## config.mk

```make
export PLATFORM = ihp-sg13g2
export DESIGN_NAME = fetch_unit_flat
export DESIGN_NICKNAME = d
export VERILOG_FILES = /design/src/rtl/fetch_unit_if.sv /design/src/rtl/fetch_unit.sv /design/src/flat_wrapper.sv
export SDC_FILE = /design/constraint.sdc
export NUM_CORES = 1
export LEC_CHECK = 0
export BUFFER_PORTS_ARGS = -buffer_cell sg13g2_buf_2
export CAP_MARGIN = 20
export CORE_ASPECT_RATIO = 0.8
export CORE_MARGIN = 20
export CORE_UTILIZATION = 45
export CTS_BUF_LIST = sg13g2_buf_8
export DETAILED_ROUTE_END_ITERATION = 12
export PLACE_DENSITY = 0.77
export SYNTH_ARGS = -nofsm -noshare
export SYNTH_HDL_FRONTEND = slang
export SYNTH_SLANG_ARGS = --single-unit
export TNS_END_PERCENT = 10
```

## constraint.sdc

```tcl
create_clock -name clk -period 1.9 [get_ports clk]
set_clock_uncertainty 0.1 [all_clocks]
set_input_delay 0.19 -clock clk [delete_from_list [all_inputs] [get_ports clk]]
set_output_delay 0.19 -clock clk [all_outputs]
set_load 0.03 [all_outputs]
```

## src/rtl/fetch_unit_if.sv

```systemverilog
// Fetch front-end bus: instruction-memory port, redirect input
// and the valid/ready fetch-queue output toward decode.
interface fetch_unit_if #(
    parameter int ADDR_WIDTH  = 64,
    parameter int INSTR_WIDTH = 32,
    parameter int QUEUE_DEPTH = 4
);
    localparam int CW = $clog2(QUEUE_DEPTH + 1);

    logic                   imem_req;
    logic [ADDR_WIDTH-1:0]  imem_addr;
    logic [INSTR_WIDTH-1:0] imem_rdata;
    logic                   redirect_valid;
    logic [ADDR_WIDTH-1:0]  redirect_pc;
    logic                   out_valid;
    logic                   out_ready;
    logic [ADDR_WIDTH-1:0]  out_pc;
    logic [INSTR_WIDTH-1:0] out_instr;
    logic [CW-1:0]          queue_count;

    modport master (
        output imem_req, imem_addr,
        input  imem_rdata,
        input  redirect_valid, redirect_pc,
        output out_valid, out_pc, out_instr, queue_count,
        input  out_ready
    );

    modport slave (
        input  imem_req, imem_addr,
        output imem_rdata,
        output redirect_valid, redirect_pc,
        input  out_valid, out_pc, out_instr, queue_count,
        output out_ready
    );
endinterface

```

## src/rtl/fetch_unit.sv

```systemverilog
// Olivia pipelined fetch front end: PC register, 1-cycle imem
// request port and a decoupling fetch queue toward decode.
module fetch_unit #(
    parameter int                    ADDR_WIDTH  = 64,
    parameter int                    INSTR_WIDTH = 32,
    parameter int                    QUEUE_DEPTH = 4,
    parameter logic [ADDR_WIDTH-1:0] RESET_PC    = '0,
    parameter int                    PC_STEP     = 4
) (
    input logic          clk,
    input logic          rst,
    fetch_unit_if.master bus
);
    localparam int PW = $clog2(QUEUE_DEPTH);
    localparam int CW = $clog2(QUEUE_DEPTH + 1);
    localparam logic [ADDR_WIDTH-1:0] STEP  = ADDR_WIDTH'(PC_STEP);
    localparam logic [ADDR_WIDTH-1:0] ALIGN = ~(STEP - 1'b1);

    logic [ADDR_WIDTH-1:0]  fetch_pc;
    logic [ADDR_WIDTH-1:0]  issued_pc;
    logic                   inflight;
    logic [PW-1:0]          head;
    logic [PW-1:0]          tail;
    logic [CW-1:0]          count;
    logic [ADDR_WIDTH-1:0]  q_pc    [QUEUE_DEPTH];
    logic [INSTR_WIDTH-1:0] q_instr [QUEUE_DEPTH];

    logic [CW:0] credit;
    logic        issue;
    logic        push;
    logic        pop;

    // Credit counts the in-flight slot so a response always has room.
    assign credit = {1'b0, count} + {{CW{1'b0}}, inflight};
    assign issue  = !rst && !bus.redirect_valid
                    && (credit < (CW+1)'(QUEUE_DEPTH));
    assign push   = inflight && !bus.redirect_valid;
    assign pop    = bus.out_valid && bus.out_ready;

    assign bus.imem_req    = issue;
    assign bus.imem_addr   = fetch_pc;
    assign bus.out_valid   = (count != '0) && !bus.redirect_valid;
    assign bus.out_pc      = q_pc[head];
    assign bus.out_instr   = q_instr[head];
    assign bus.queue_count = count;

    always_ff @(posedge clk) begin
        if (rst) begin
            fetch_pc  <= RESET_PC;
            issued_pc <= '0;
            inflight  <= 1'b0;
            head      <= '0;
            tail      <= '0;
            count     <= '0;
            for (int i = 0; i < QUEUE_DEPTH; i++) begin
                q_pc[i]    <= '0;
                q_instr[i] <= '0;
            end
        end else begin
            inflight <= issue;
            if (issue) begin
                fetch_pc  <= fetch_pc + STEP;
                issued_pc <= fetch_pc;
            end
            if (bus.redirect_valid) begin
                fetch_pc <= bus.redirect_pc & ALIGN;
                head     <= '0;
                tail     <= '0;
                count    <= '0;
            end else begin
                assert (!(push && !pop) || count < CW'(QUEUE_DEPTH));
                if (push) begin
                    q_pc[tail]    <= issued_pc;
                    q_instr[tail] <= bus.imem_rdata;
                    tail          <= tail + PW'(1);
                end
                if (pop) begin
                    head <= head + PW'(1);
                end
                count <= count + CW'(push) - CW'(pop);
            end
        end
    end
endmodule
```

## src/flat_wrapper.sv

```systemverilog
// flat-port wrapper written by rule: the top's interface ports become plain ports
module fetch_unit_flat 
#(
    parameter int                    ADDR_WIDTH  = 64,
    parameter int                    INSTR_WIDTH = 32,
    parameter int                    QUEUE_DEPTH = 4,
    parameter logic [ADDR_WIDTH-1:0] RESET_PC    = '0,
    parameter int                    PC_STEP     = 4
)
  (clk, rst, bus_imem_req, bus_imem_addr, bus_imem_rdata, bus_redirect_valid, bus_redirect_pc, bus_out_valid, bus_out_pc, bus_out_instr, bus_queue_count, bus_out_ready);
  fetch_unit_if #(.ADDR_WIDTH(ADDR_WIDTH), .INSTR_WIDTH(INSTR_WIDTH), .QUEUE_DEPTH(QUEUE_DEPTH)) bus_i ();
  input logic clk;
  input logic rst;
  output wire logic [$bits(bus_i.imem_req)-1:0] bus_imem_req;
  output wire logic [$bits(bus_i.imem_addr)-1:0] bus_imem_addr;
  input wire logic [$bits(bus_i.imem_rdata)-1:0] bus_imem_rdata;
  input wire logic [$bits(bus_i.redirect_valid)-1:0] bus_redirect_valid;
  input wire logic [$bits(bus_i.redirect_pc)-1:0] bus_redirect_pc;
  output wire logic [$bits(bus_i.out_valid)-1:0] bus_out_valid;
  output wire logic [$bits(bus_i.out_pc)-1:0] bus_out_pc;
  output wire logic [$bits(bus_i.out_instr)-1:0] bus_out_instr;
  output wire logic [$bits(bus_i.queue_count)-1:0] bus_queue_count;
  input wire logic [$bits(bus_i.out_ready)-1:0] bus_out_ready;
  assign bus_imem_req = bus_i.imem_req;
  assign bus_imem_addr = bus_i.imem_addr;
  assign bus_i.imem_rdata = bus_imem_rdata;
  assign bus_i.redirect_valid = bus_redirect_valid;
  assign bus_i.redirect_pc = bus_redirect_pc;
  assign bus_out_valid = bus_i.out_valid;
  assign bus_out_pc = bus_i.out_pc;
  assign bus_out_instr = bus_i.out_instr;
  assign bus_queue_count = bus_i.queue_count;
  assign bus_i.out_ready = bus_out_ready;
  fetch_unit #(.ADDR_WIDTH(ADDR_WIDTH), .INSTR_WIDTH(INSTR_WIDTH), .QUEUE_DEPTH(QUEUE_DEPTH), .RESET_PC(RESET_PC), .PC_STEP(PC_STEP)) u_core (.clk(clk), .rst(rst), .bus(bus_i));
endmodule
```

## ihp-sg13g2_excerpts/config.mk

```make
# Some lines of ihp-sg13g2/config.mk
# The design's config.mk overrides what is set with ?=.
export DONT_USE_CELLS += \
sg13g2_lgcp_1 \
sg13g2_sighold \
sg13g2_slgcp_1 \
sg13g2_dfrbp_2
export IO_PLACER_V ?= Metal2
export IO_PLACER_H ?= Metal3
export MIN_ROUTING_LAYER    ?= Metal2
export MAX_ROUTING_LAYER    ?= Metal5
```

## ihp-sg13g2_excerpts/tech.lef

```lef
# Some lines of ihp-sg13g2/lef/sg13g2_tech.lef
LAYER Metal2
  TYPE ROUTING ;
  DIRECTION VERTICAL ;
  PITCH 0.48 ;
  WIDTH 0.20 ;
END Metal2
LAYER Metal3
  TYPE ROUTING ;
  DIRECTION HORIZONTAL ;
  PITCH 0.42 ;
  WIDTH 0.20 ;
END Metal3
LAYER Metal4
  TYPE ROUTING ;
  DIRECTION VERTICAL ;
  PITCH 0.48 ;
  WIDTH 0.20 ;
END Metal4
LAYER Metal5
  TYPE ROUTING ;
  DIRECTION HORIZONTAL ;
  PITCH 0.42 ;
  WIDTH 0.20 ;
END Metal5
# Some lines of ihp-sg13g2/lef/sg13g2_stdcell.lef
SITE CoreSite
  CLASS CORE ;
  SIZE 0.48 BY 3.78 ;
END CoreSite
```

## ihp-sg13g2_excerpts/setRC.tcl

```tcl
# Some lines of ihp-sg13g2/setRC.tcl
# kohm/um and pF/um, for estimates until the routed wires are extracted.
set_layer_rc -layer Metal2 -resistance 2.53519E-03 -capacitance 1.69121E-04
set_layer_rc -layer Metal3 -resistance 1.54329E-03 -capacitance 1.82832E-04
set_layer_rc -layer Metal4 -resistance 6.31424E-04 -capacitance 1.66454E-04
set_layer_rc -layer Metal5 -resistance 6.84051E-04 -capacitance 8.57431E-05
set_wire_rc -signal -resistance 2.07259E-03 -capacitance 1.73072E-04
set_wire_rc -clock -resistance 2.48603E-03 -capacitance 1.44812E-04
```

## ihp-sg13g2_excerpts/cells.lib

```liberty
/* Parts of the Liberty data used for synthesis and timing (excerpt, values as in the source). It
   holds, for a selection of cell families, the type with the most instances after synthesis (run
   1). Some cells of the worst setup path after synthesis (run 1) are included. Some of that path's
   arcs have their delay table, with only the index points near the path's slews and loads. Of an
   arc's conditions, only those that set its delay on the path are kept. Everything else is left
   out. */
/* ihp-sg13g2/lib/sg13g2_stdcell_typ_1p20V_25C.lib */
library (sg13g2_stdcell_typ_1p20V_25C) {
  delay_model : table_lookup;
  capacitive_load_unit (1,pf);
  leakage_power_unit : "1pW";
  time_unit : "1ns";
  voltage_unit : "1V";
  nom_temperature : 25;
  nom_voltage : 1.2;
  operating_conditions (sg13g2_stdcell_typ_1p20V_25C) {
    process : 1;
    temperature : 25;
    voltage : 1.2;
  }
  lu_table_template (TIMING_DELAY_7x7ds1) {
    variable_1 : input_net_transition;
    variable_2 : total_output_net_capacitance;
  }
  cell (sg13g2_a21oi_1) {
    area : 9.072;
    pin (Y) {
      direction : "output";
      function : "!((A1*A2)+B1)";
      timing () {
        related_pin : "A1";
        timing_sense : negative_unate;
        timing_type : combinational;
        cell_rise (TIMING_DELAY_7x7ds1) {
          index_1 ("0.0186, 0.0966");
          index_2 ("0.001, 0.0234");
          values ( \
            "0.0469102, 0.178703", \
            "0.0726478, 0.211162" \
          );
        }
      }
    }
    pin (A1) {
      direction : "input";
      capacitance : 0.00301392;
    }
    pin (A2) {
      direction : "input";
      capacitance : 0.00304949;
    }
    pin (B1) {
      direction : "input";
      capacitance : 0.00287829;
    }
  }
  cell (sg13g2_buf_1) {
    area : 7.2576;
    cell_leakage_power : 110.317;
    pin (X) {
      direction : "output";
      function : "A";
    }
    pin (A) {
      direction : "input";
      capacitance : 0.00226339;
    }
  }
  cell (sg13g2_buf_2) {
    area : 9.072;
    pin (X) {
      direction : "output";
      function : "A";
      timing () {
        related_pin : "A";
        timing_sense : positive_unate;
        timing_type : combinational;
        cell_fall (TIMING_DELAY_7x7ds1) {
          index_1 ("0.0186, 0.0966");
          index_2 ("0.001, 0.0468, 0.078");
          values ( \
            "0.0610477, 0.122568, 0.157706", \
            "0.0973287, 0.160149, 0.195372" \
          );
        }
      }
    }
    pin (A) {
      direction : "input";
      capacitance : 0.00261926;
    }
  }
  cell (sg13g2_dfrbpq_1) {
    area : 48.9888;
    cell_leakage_power : 510.516;
    pin (Q) {
      direction : "output";
      function : "IQ";
      timing () {
        related_pin : "CLK";
        timing_sense : non_unate;
        timing_type : rising_edge;
        cell_rise (TIMING_DELAY_7x7ds1) {
          index_1 ("0.0186, 0.0966, 0.174");
          index_2 ("0.001, 0.0234, 0.039");
          values ( \
            "0.156312, 0.221556, 0.264872", \
            "0.193883, 0.259702, 0.303134", \
            "0.219552, 0.28525, 0.328671" \
          );
        }
      }
    }
    pin (CLK) {
      direction : "input";
      capacitance : 0.00276968;
    }
    pin (D) {
      direction : "input";
      capacitance : 0.00141962;
    }
    pin (RESET_B) {
      direction : "input";
      capacitance : 0.00508666;
    }
    ff (IQ,IQN) {
      clear : "RESET_B'";
      clocked_on : "CLK";
      next_state : "D";
    }
  }
  cell (sg13g2_mux2_1) {
    area : 18.144;
    pin (X) {
      direction : "output";
      function : "(!S*A0)+(S*A1)";
      timing () {
        related_pin : "S";
        timing_sense : negative_unate;
        timing_type : combinational;
        when : "(A0 * !A1)";
        cell_fall (TIMING_DELAY_7x7ds1) {
          index_1 ("0.0186, 0.0966, 0.174");
          index_2 ("0.001, 0.0234");
          values ( \
            "0.138607, 0.204684", \
            "0.171992, 0.237997", \
            "0.193266, 0.259153" \
          );
        }
      }
    }
    pin (A0) {
      direction : "input";
      capacitance : 0.00278055;
    }
    pin (A1) {
      direction : "input";
      capacitance : 0.00288461;
    }
    pin (S) {
      direction : "input";
      capacitance : 0.00505031;
    }
  }
  cell (sg13g2_nand2_1) {
    area : 7.2576;
    cell_leakage_power : 81.2456;
    pin (Y) {
      direction : "output";
      function : "!(A*B)";
    }
    pin (A) {
      direction : "input";
      capacitance : 0.00288593;
    }
    pin (B) {
      direction : "input";
      capacitance : 0.00297812;
    }
  }
  cell (sg13g2_nand4_1) {
    area : 10.8864;
    pin (Y) {
      direction : "output";
      function : "!(A*B*C*D)";
      timing () {
        related_pin : "D";
        timing_sense : negative_unate;
        timing_type : combinational;
        cell_fall (TIMING_DELAY_7x7ds1) {
          index_1 ("0.0186, 0.0966");
          index_2 ("0.001, 0.0234");
          values ( \
            "0.0829563, 0.26089", \
            "0.108794, 0.289985" \
          );
        }
      }
    }
    pin (A) {
      direction : "input";
      capacitance : 0.00287103;
    }
    pin (B) {
      direction : "input";
      capacitance : 0.00301034;
    }
    pin (C) {
      direction : "input";
      capacitance : 0.00302907;
    }
    pin (D) {
      direction : "input";
      capacitance : 0.00299934;
    }
  }
  cell (sg13g2_nor4_1) {
    area : 10.8864;
    pin (Y) {
      direction : "output";
      function : "!(A+B+C+D)";
      timing () {
        related_pin : "A";
        timing_sense : negative_unate;
        timing_type : combinational;
        cell_rise (TIMING_DELAY_7x7ds1) {
          index_1 ("0.0186, 0.0966");
          index_2 ("0.001, 0.0234");
          values ( \
            "0.11587, 0.382602", \
            "0.141161, 0.408673" \
          );
        }
      }
    }
    pin (A) {
      direction : "input";
      capacitance : 0.00298675;
    }
    pin (B) {
      direction : "input";
      capacitance : 0.003003;
    }
    pin (C) {
      direction : "input";
      capacitance : 0.00297233;
    }
    pin (D) {
      direction : "input";
      capacitance : 0.00283259;
    }
  }
  cell (sg13g2_o21ai_1) {
    area : 9.072;
    cell_leakage_power : 126.64;
    pin (Y) {
      direction : "output";
      function : "!((A1+A2)*B1)";
    }
    pin (A1) {
      direction : "input";
      capacitance : 0.00337155;
    }
    pin (A2) {
      direction : "input";
      capacitance : 0.0033406;
    }
    pin (B1) {
      direction : "input";
      capacitance : 0.00320963;
    }
  }
  cell (sg13g2_or4_1) {
    area : 14.5152;
    pin (X) {
      direction : "output";
      function : "(A+B+C+D)";
      timing () {
        related_pin : "B";
        timing_sense : positive_unate;
        timing_type : combinational;
        cell_fall (TIMING_DELAY_7x7ds1) {
          index_1 ("0.0186, 0.0966");
          index_2 ("0.001, 0.0234");
          values ( \
            "0.181325, 0.268258", \
            "0.207851, 0.294941" \
          );
        }
      }
    }
    pin (A) {
      direction : "input";
      capacitance : 0.00258785;
    }
    pin (B) {
      direction : "input";
      capacitance : 0.00249715;
    }
    pin (C) {
      direction : "input";
      capacitance : 0.00246439;
    }
    pin (D) {
      direction : "input";
      capacitance : 0.00238229;
    }
  }
}
```

Yosys cells after proc, flatten, opt, wreduce, memory -nomap -nowiden
Memory sizes are Yosys's and may differ from the RTL's. A register that Yosys moved wholly into a read port is not among the register bits. Cells that the tools add are included.

Bits in registers: 136. Memory bits (writable): 384. Input port bits: 100. Output and inout bits: 165. Word-level logic and storage cells: 46. Memories: 2.

Memories: u_core.q_pc (words 4, width 64, rd ports 1, clocked after Yosys merged registers in 1, wr ports 4, RTL line fetch_unit.sv:25) `logic [ADDR_WIDTH-1:0] q_pc [QUEUE_DEPTH];`; u_core.q_instr (words 4, width 32, rd ports 1, clocked after Yosys merged registers in 1, wr ports 4, RTL line fetch_unit.sv:26) `logic [INSTR_WIDTH-1:0] q_instr [QUEUE_DEPTH];`.

Add/sub/neg operators: 6. Order comparisons: 1. Mux-type cells: 18. Reduce and logical (&&, ||, !) cells: 12.

Operators by type and width (number): two-way mux 64 bit (3); adder 64 x 3 -> 64 bit, second input constant (1); OR reduction 64 bit (1); two-way mux 32 bit (1); OR reduction 32 bit (1); two-way mux 2 bit (6); two-way mux 1 bit (8); logical AND 1 bit (5); adder 2 x 1 -> 2 bit, second input constant (2); adder 3 x 1 -> 4 bit (1); less-than comparator 4 x 3 -> 1 bit, second input constant (1); adder 3 x 1 -> 3 bit (1); nonzero test 3 bit (1); subtractor 3 x 1 -> 3 bit (1); zero test 1 bit (2); nonzero test 2 bit (1); OR reduction 2 bit (1).

Depth between registers and ports, before layout
Gate-level depths: netlist (run 1).

Depth in word-level cells: 8. Gate-level depth with buffers: 10. Depth with buffers taken out: 6.

Worst setup path before layout (run 1)
No wires, ideal clock.

Kind: register to register. Start point: reg u_core.fetch_pc[9] (netlist: u_core.bus.imem_addr[9]). End point: reg u_core.fetch_pc[52] (netlist: u_core.bus.imem_addr[52]). Library setup time: 0.126 ns. Arrival: 1.419 ns. Path slack: 0.255 ns. Stages on the path, launching flop included: 10. Buffers on the path: 4. Clock period less this slack: 1.645 ns. Cell sequence: dfrbpq_1 -> buf_4 -> nand4_1 -> buf_4 -> or4_1 -> buf_4 -> buf_2 -> nor4_1 -> mux2_1 -> a21oi_1.

Longest elaborated chain between the ends: 3.

Ends and longest elaborated chain: start: declaration (RTL line fetch_unit.sv:19) `logic [ADDR_WIDTH-1:0] fetch_pc;`; start signal: assignment (RTL line fetch_unit.sv:62) `fetch_pc <= fetch_pc + STEP;`; start signal: assignment (RTL line fetch_unit.sv:66) `fetch_pc <= bus.redirect_pc & ALIGN;`; adder 64 x 3 -> 64 bit (RTL line fetch_unit.sv:62); two-way mux 64 bit (RTL line fetch_unit.sv:61) `if (issue) begin`; two-way mux 64 bit (RTL line fetch_unit.sv:65) `if (bus.redirect_valid) begin`.

No other way between the ends. The select of a mux whose other input is x is not followed. A chain may end at the register's enable or synchronous reset.

Worst setup path in the final report (run 1)
Start point: reg u_core.fetch_pc[27] (netlist: u_core.bus.imem_addr[27]). End point: reg u_core.fetch_pc[50] (netlist: u_core.bus.imem_addr[50]).

Same word-level chain as after synthesis.

Cells and area after synthesis (run 1), for the excerpt's cell types
Instances and area: nand2_1 (number 926, total area 6720.5 um2); dfrbpq_1 (number 510, total area 24984.3 um2); o21ai_1 (number 314, total area 2848.6 um2); buf_1 (number 238, total area 1727.3 um2); a21oi_1 (number 188, total area 1705.5 um2); buf_2 (number 83, total area 753.0 um2); nor4_1 (number 24, total area 261.3 um2); nand4_1 (number 21, total area 228.6 um2); mux2_1 (number 14, total area 254.0 um2); or4_1 (number 7, total area 101.6 um2); other types (27) (number 437, total area 7354.9 um2); all cells (number 2762, total area 46939.7 um2).

Cell delays on the worst setup path before layout (run 1)
No wires, ideal clock.

Kind: register to register. Clock arrival at the launching flip-flop: 0.0000 ns.

Arc by arc: dfrbpq_1 (timing arc CLK->Q, edges rise->rise, input slew 0.0000 ns, fanout 2, load capacitance 0.0339 pF, cell delay 0.2415 ns); buf_4 (timing arc A->X, edges rise->rise, input slew 0.1450 ns, fanout 5, load capacitance 0.0144 pF, cell delay 0.1424 ns); nand4_1 (timing arc D->Y, edges rise->fall, input slew 0.0376 ns, fanout 1, load capacitance 0.0036 pF, cell delay 0.1096 ns); buf_4 (timing arc A->X, edges fall->fall, input slew 0.0811 ns, fanout 7, load capacitance 0.0271 pF, cell delay 0.1107 ns); or4_1 (timing arc B->X, edges fall->fall, input slew 0.0372 ns, fanout 1, load capacitance 0.0036 pF, cell delay 0.1975 ns); buf_4 (timing arc A->X, edges fall->fall, input slew 0.0446 ns, fanout 4, load capacitance 0.0198 pF, cell delay 0.0880 ns); buf_2 (timing arc A->X, edges fall->fall, input slew 0.0309 ns, fanout 10, load capacitance 0.0286 pF, cell delay 0.1039 ns); nor4_1 (timing arc A->Y, edges fall->rise, input slew 0.0558 ns, fanout 1, load capacitance 0.0051 pF, cell delay 0.1768 ns); mux2_1 (timing arc S->X, edges rise->fall, input slew 0.1519 ns, fanout 1, load capacitance 0.0030 pF, cell delay 0.1932 ns); a21oi_1 (timing arc A1->Y, edges fall->rise, input slew 0.0360 ns, fanout 1, load capacitance 0.0014 pF, cell delay 0.0551 ns).

Arrival: 1.4187 ns. Required time: 1.6738 ns. Path slack: 0.2552 ns.

==> metrics.txt, run 1 <==
outcome=finished with violations; failing checks=max-fanout violations; Starting Density=between 40% and 50%; drt wl/cell=~28 um; Synth-to-Final Area Change=20.7%; Max Slew Vio Count=0; Leak=3120 nW; CTS tree=built; Inserted Clock Buffers=81; CP endpoint kind=flip-flop; antenna cells=0; unrepaired setup endpoints after global routing=no; Post-Syn Area=between 0.04 and 0.05 sq mm; Worst-path clk slew=0.03 ns; fmax=~560 MHz; Worst IR Drop VDD=between 0.01 and 0.015 V; Layout Nets=3844; dpl hpwl=80300 um; Synth Warn #=1; Syn Area/Cell=around 17 sq um; register area share after synthesis=approximately 53%; Critical Path AT=1.92 ns; Routed Antenna Nets=0; hold path start=bus_redirect_pc[57]; CP peak stage delay=around 0.26 ns; reg-to-reg endpoint=u_core.bus.imem_addr[50]; commonest cells after routing, fill and taps aside=926 x nand2_1, 510 x dfrbpq_1, 510 x tiehi; startpoint types=flip-flop; Detailed Route Iter0 Violations=about 1200; placed inst area=around 0.053 sq mm; CTS Buffer Depth=3; crit path launch=u_core.bus.imem_addr[27]; core area=about 0.1 sq mm; clock sink count=~500; initial antenna violation count=0; H-tree depth=4; Final TNS setup=0 ns; Finish-stage setup viols=0; post-placement cell count=between 3000 and 4000; post-route insts no fill=~3700; First-pass DRT Iterations=4; Tap Cells=0; # Post-CTS Setup Buffers=0; min cycle time layout=~1.8 ns; Final Wtd Congestion=between 0.5 and 0.6; largest net degree at the start of global routing=17; Hold WS=roughly 0.047 ns; Cell Pwr Density=between 300 and 400 mW/mm^2; DIE AREA=0.132 sq mm; WL final=between 100000 and 150000 um; Slew @ Worst Pin=about 0.48 ns; Die H=329 um; R2R cell count=7; gr usage total=around 10%; Syn Inst Count=between 2000 and 3000; Final Util=around 55%; aggregate global routing overflow=0; vias per std cell=around 5.7; Final Cycle Share=a little over nine tenths; r2r setup slk=between 0.1 and 0.15 ns; Worst setup endpoint=u_core.bus.imem_addr[50]; Hold WC Path Type=in -> reg; Slew headroom=around four fifths; CP Max Fanout=7; Final Cell Area=between 0.05 and 0.06 sq mm; Ports=265; maxcap violations=0; critical path data required time=2.02 ns; Synth Register Bits=just over 500; CP Cell Sequence=nand4_1, buf_1, or4_1, buf_1, nor4_1, mux2_1, nor3_1; vias in the first global route=22020; total number of vias=~21000; share of cells above drive strength 1=about an eighth; IO Port Bufs=roughly 260; drt drc=0; CP max-delay cell=dfrbpq_1; Setup CP Type=reg -> reg; most common cell after layout, fill and taps aside=nand2_1; Site Rows=75; Skew-Pair Late Insertion Delay=around 0.36 ns; count of cell types in the netlist=37; RR Startpoint=u_core.bus.imem_addr[27]; first-pass GRT wire length=around 160000 um; crit-path most repeated cell=buf_1; final hold vios=0; max-fanout violation count=1; root buffer cell=buf_8; DIE WIDTH=between 400 and 500 um
==> worst max-delay path, delay by kind of cell (launching register included) <==
| family | cells | cell delay [ns] |
|---|---|---|
| simple gates | 4 | 0.76 |
| buf+inv | 2 | 0.33 |
| flops | 1 | 0.26 |
| mux | 1 | 0.21 |
==> power by group <==
group / switching, W / total, W / internal [W]
Clock: 0.00271 / 0.00586 / 0.00314
Combinational: 0.000704 / 0.00113 / 0.000424
Sequential: 0.000109 / 0.0148 / 0.0147
==> Yosys cell counts <==
| cell type | number | area share, % |
|---|---|---|
| nand2_1 | 926 | 14 |
| dfrbpq_1 | 510 | 53 |
| o21ai_1 | 314 | 6.1 |
| buf_1 | 238 | 3.7 |
| a21oi_1 | 188 | 3.6 |
| mux4_1 | 94 | 7.6 |
| buf_2 | 83 | 1.6 |
| nor2_1 | 53 | 0.82 |
| nand3_1 | 39 | 0.75 |
| nor3_1 | 32 | 0.62 |
| buf_4 | 24 | 0.74 |
| nor4_1 | 24 | 0.56 |
| inv_1 | 21 | 0.24 |
| nand4_1 | 21 | 0.49 |
| or2_1 | 21 | 0.41 |
| a22oi_1 | 18 | 0.42 |
| and4_1 | 18 | 0.56 |
| nor2b_1 | 16 | 0.31 |
| and2_1 | 15 | 0.29 |
| mux2_1 | 14 | 0.54 |
| nor4_2 | 13 | 0.60 |
| xnor2_1 | 12 | 0.37 |
| and3_1 | 9 | 0.24 |
| buf_8 | 9 | 0.45 |
| xor2_1 | 9 | 0.28 |
| a21oi_2 | 8 | 0.25 |
| or4_1 | 7 | 0.22 |
| nand3b_1 | 6 | 0.16 |
| or3_1 | 5 | 0.14 |
| a21o_1 | 4 | 0.11 |
| a221oi_1 | 4 | 0.12 |
| nor3_2 | 2 | 0.070 |
| inv_2 | 1 | 0.015 |
| nand2b_1 | 1 | 0.019 |
| nor2_2 | 1 | 0.023 |
| tiehi | 1 | 0.015 |
| tielo | 1 | 0.015 |
==> timing repair <==
item | in CTS | in global routing
endpoints found under the hold margin | 186 | 0
hold buffers | 91 | 0
setup endpoints to repair | 0 | 32
gates resized for setup | 0 | 7
==> sequential cells by signal, summed over array words and instances (netlist names), named ones only <==
register and flops:
u_core.bus.queue_count 3, u_core.q_instr 128, u_core.inflight 1, u_core.tail 2, u_core.q_pc 248, u_core.issued_pc 62
u_core.bus.imem_addr 62, u_core.head 2
==> layer usage <==
layer	wire (um)	vias to the layer above	share of wire (%)	global-route usage [%]
Metal3	44000	466	43	15.8
Metal2	56100	9800	54	25.0
Metal1	-	11195	-	-
Metal4	3020	5	2.9	0.208
Metal5	28	-	0.027	0
==> kinds of logic (layout without fill, tap and decap cells) <==
family                    after synthesis  in the layout  synth area share (%)
and+or+nand+nor                      1209           1209                  20.6
AOI/OAI and AO/OA                     536            536                  10.6
DFF                                   510            510                  53.2
buffers and inverters                 376            846                  6.74
muxes                                 108            108                  8.17
xor gates and xnor gates               21             21                 0.649
other                                   2            514                0.0309
==> worst min path at each step <==
stage / depth (start not counted) / slack, ns / to
2_1_floorplan: 2 / 0.16 / u_core.q_instr[3][11]
3_3_place_gp: 2 / 0.18 / u_core.q_instr[3][3]
3_5_place_dp: 2 / 0.18 / u_core.q_instr[3][3]
4_1_cts: 4 / 0.01 / u_core.bus.imem_addr[57]
5_1_grt: 4 / 0.002 / u_core.bus.imem_addr[57]
6_report: 4 / 0.05 / u_core.bus.imem_addr[57]
==> metrics by stage <==
step | total power (W) | setup WS [ns]
floorplan | 0.0156 | 0.255
global placement | 0.0159 | 0.151
detailed placement | 0.0159 | 0.0886
CTS | 0.0218 | 0.0243
global route | 0.0224 | 0.00260
finish | 0.0218 | 0.103
==> area by class of cell <==
cell class	count	area (sq um)
clock inverters	2	10.9
clock buffers	81	1910
fillers	5557	45600
repair buffers	741	7090
tie cells	514	3730
multi-input cells	1874	18800
flip-flops and latches	510	25000
inverters	22	122
Power figures use the tool's default switching activity.
==> inputs of run 2 (changes only) <==
- clock period: 1.9 -> 2.3 ns (I/O delays scaled with it)
==> metrics.txt, run 2 (same netlist as run 1, synthesis figures left out) <==
outcome=finished with violations; failing checks=max-fanout violations; antenna cells=0; Critical Path AT=between 1.5 and 2 ns; Inserted Clock Buffers=81; Final Util=a little over half; Top Registers=u_core.q_pc: 248 flops, u_core.q_instr: 128 flops; initial antenna violation count=3; Setup CP Type=in -> out; Slew @ Worst Pin=just under 0.5 ns; H-tree depth=4; Die H=~330 um; vias in the first global route=~21000; DIE AREA=0.132 sq mm; crit-path most repeated cell=buf_2; Layout Nets=3797; Cell Pwr Density=321 mW/mm^2; Starting Density=between 40% and 50%; Tap Cells=0; Final Cell Area=0.0561 sq mm; WL final=between 100000 and 150000 um; Routed Antenna Nets=0; CP peak stage delay=~0.37 ns; Worst-path clk slew=approximately 0.03 ns; post-placement cell count=approximately 3500; Site Rows=75; startpoint types=input pin; Clock power frac=26.9%; Final TNS setup=0 ns; largest net degree at the start of global routing=17; first-pass GRT wire length=between 150000 and 200000 um; post-route insts no fill=roughly 3700; final worst slack=between 0.2 and 0.25 ns; gr usage total=9.96%; CTS tree=built; Leak=3160 nW; Finish-stage setup viols=0; unrepaired setup endpoints after global routing=no; critical path data required time=roughly 2.0 ns; Largest Register=u_core.q_pc; CP max-delay cell=dlygate4sd3_1; Final Cycle Share=89.7%; aggregate global routing overflow=0; CP Max Fanout=8; core area=~0.1 sq mm; DIE WIDTH=roughly 400 um; CTS Buffer Depth=3; share of cells above drive strength 1=11.2%; fmax=around 480 MHz; Worst Path Buf+Inv=5; DP Worst Slack=roughly 0.14 ns; Seq pwr share=68.1%; Sw Ratio=16.1%; Comb power frac=5.0%; dpl hpwl=around 80000 um; Synth-to-Final Area Change=19.5%; total number of vias=roughly 21000; Routed Metal2 length=55900 um; DR WL Metal4=~3200 um; final hold vios=0; CP endpoint kind=output port; max FFs per register=~250; commonest cells after routing, fill and taps aside=925 x nand2_1, 510 x dfrbpq_1, 510 x tiehi; Max Slew Vio Count=0; Detailed Route Iter0 Violations=approximately 1100; min cycle time layout=2.06 ns; Metal3 wire len=roughly 44000 um; CP Cell Sequence=dlygate4sd3_1, buf_2, nor3_1, nand2_2, inv_2, buf_1, buf_2; Skew-Pair Late Insertion Delay=around 0.36 ns; internal power=0.0151 W; clock sink count=510; Final Wtd Congestion=between 0.5 and 0.6; Worst IR Drop VDD=a little over 0.02 V; First-pass DRT Iterations=5; Slew headroom=approximately four fifths; maxcap violations=0; Hold WC Path Type=in -> reg; drt wl/cell=between 20 and 30 um; vias per std cell=approximately 5.7; P_sw=0.00290 W; Ports=265; root buffer cell=buf_8; # Post-CTS Setup Buffers=0; placed inst area=0.0527 sq mm; drt drc=0; max-fanout violation count=1; most common cell after layout, fill and taps aside=nand2_1; CP top delay family=buffers and inverters; IO Port Bufs=258
-- run 2: worst paths after layout --
kind                                   end                startpoint  slack [ns]  cells after the start
setup / recovery              bus_imem_req                       rst        0.24                      7
hold / removal    u_core.bus.imem_addr[24]       bus_redirect_pc[24]        0.06                      3
setup reg to reg  u_core.bus.imem_addr[44]  u_core.bus.imem_addr[27]        0.26                      6
hold reg to reg      u_core.q_instr[3][20]     u_core.q_instr[3][20]        0.19                      2
-- run 2: repair_timing --
action	CTS	global route
endpoints found under the setup margin	0	2
hold buffers	86	1
gates resized for setup	0	2
endpoints found under the hold margin	184	1
-- run 2: worst register-to-register path: stages (launching register included) --
cell      delay [ns]
dfrbpq_1        0.25
nand4_1         0.37
or4_1           0.38
nor3_2          0.28
buf_1           0.26
a21oi_2         0.11
nor4_2          0.15
-- run 2: routing by layer --
metal | global-route usage (%) | vias to the layer above | part of all wire [%]
Metal2 | 25.1 | 9578 | 54
Metal3 | 15.6 | 461 | 43
Metal5 | 0 | - | 0
Metal1 | - | 11094 | -
Metal4 | 0.0448 | 0 | 3.1
-- run 2: power by group through the flow --
stage          Combinational (W)  Sequential (W)  Clock (W)
2_1_floorplan           0.000511          0.0124          0
5_1_grt                 0.000979          0.0123    0.00523
4_1_cts                 0.000873          0.0123    0.00489
3_3_place_gp            0.000769          0.0124          0
3_5_place_dp            0.000778          0.0124          0
6_report                0.000890          0.0123    0.00484
-- run 2: through the flow --
stage	total power [W]	hold slack, ns
4_1_cts	0.0180	0.000294
3_3_place_gp	0.0131	0.174
6_report	0.0180	0.0611
3_5_place_dp	0.0132	0.179
2_1_floorplan	0.0129	0.162
5_1_grt	0.0185	0.00319
-- run 2: layout make-up --
class / instances / area, sq um
flip-flops and latches: 510 / 25000
multi-input cells: 1874 / 18800
fillers: 5530 / 46100
tie cells: 514 / 3730
repair buffers: 694 / 6540
clock buffers: 81 / 1910
clock inverters: 2 / 10.9
inverters: 22 / 122
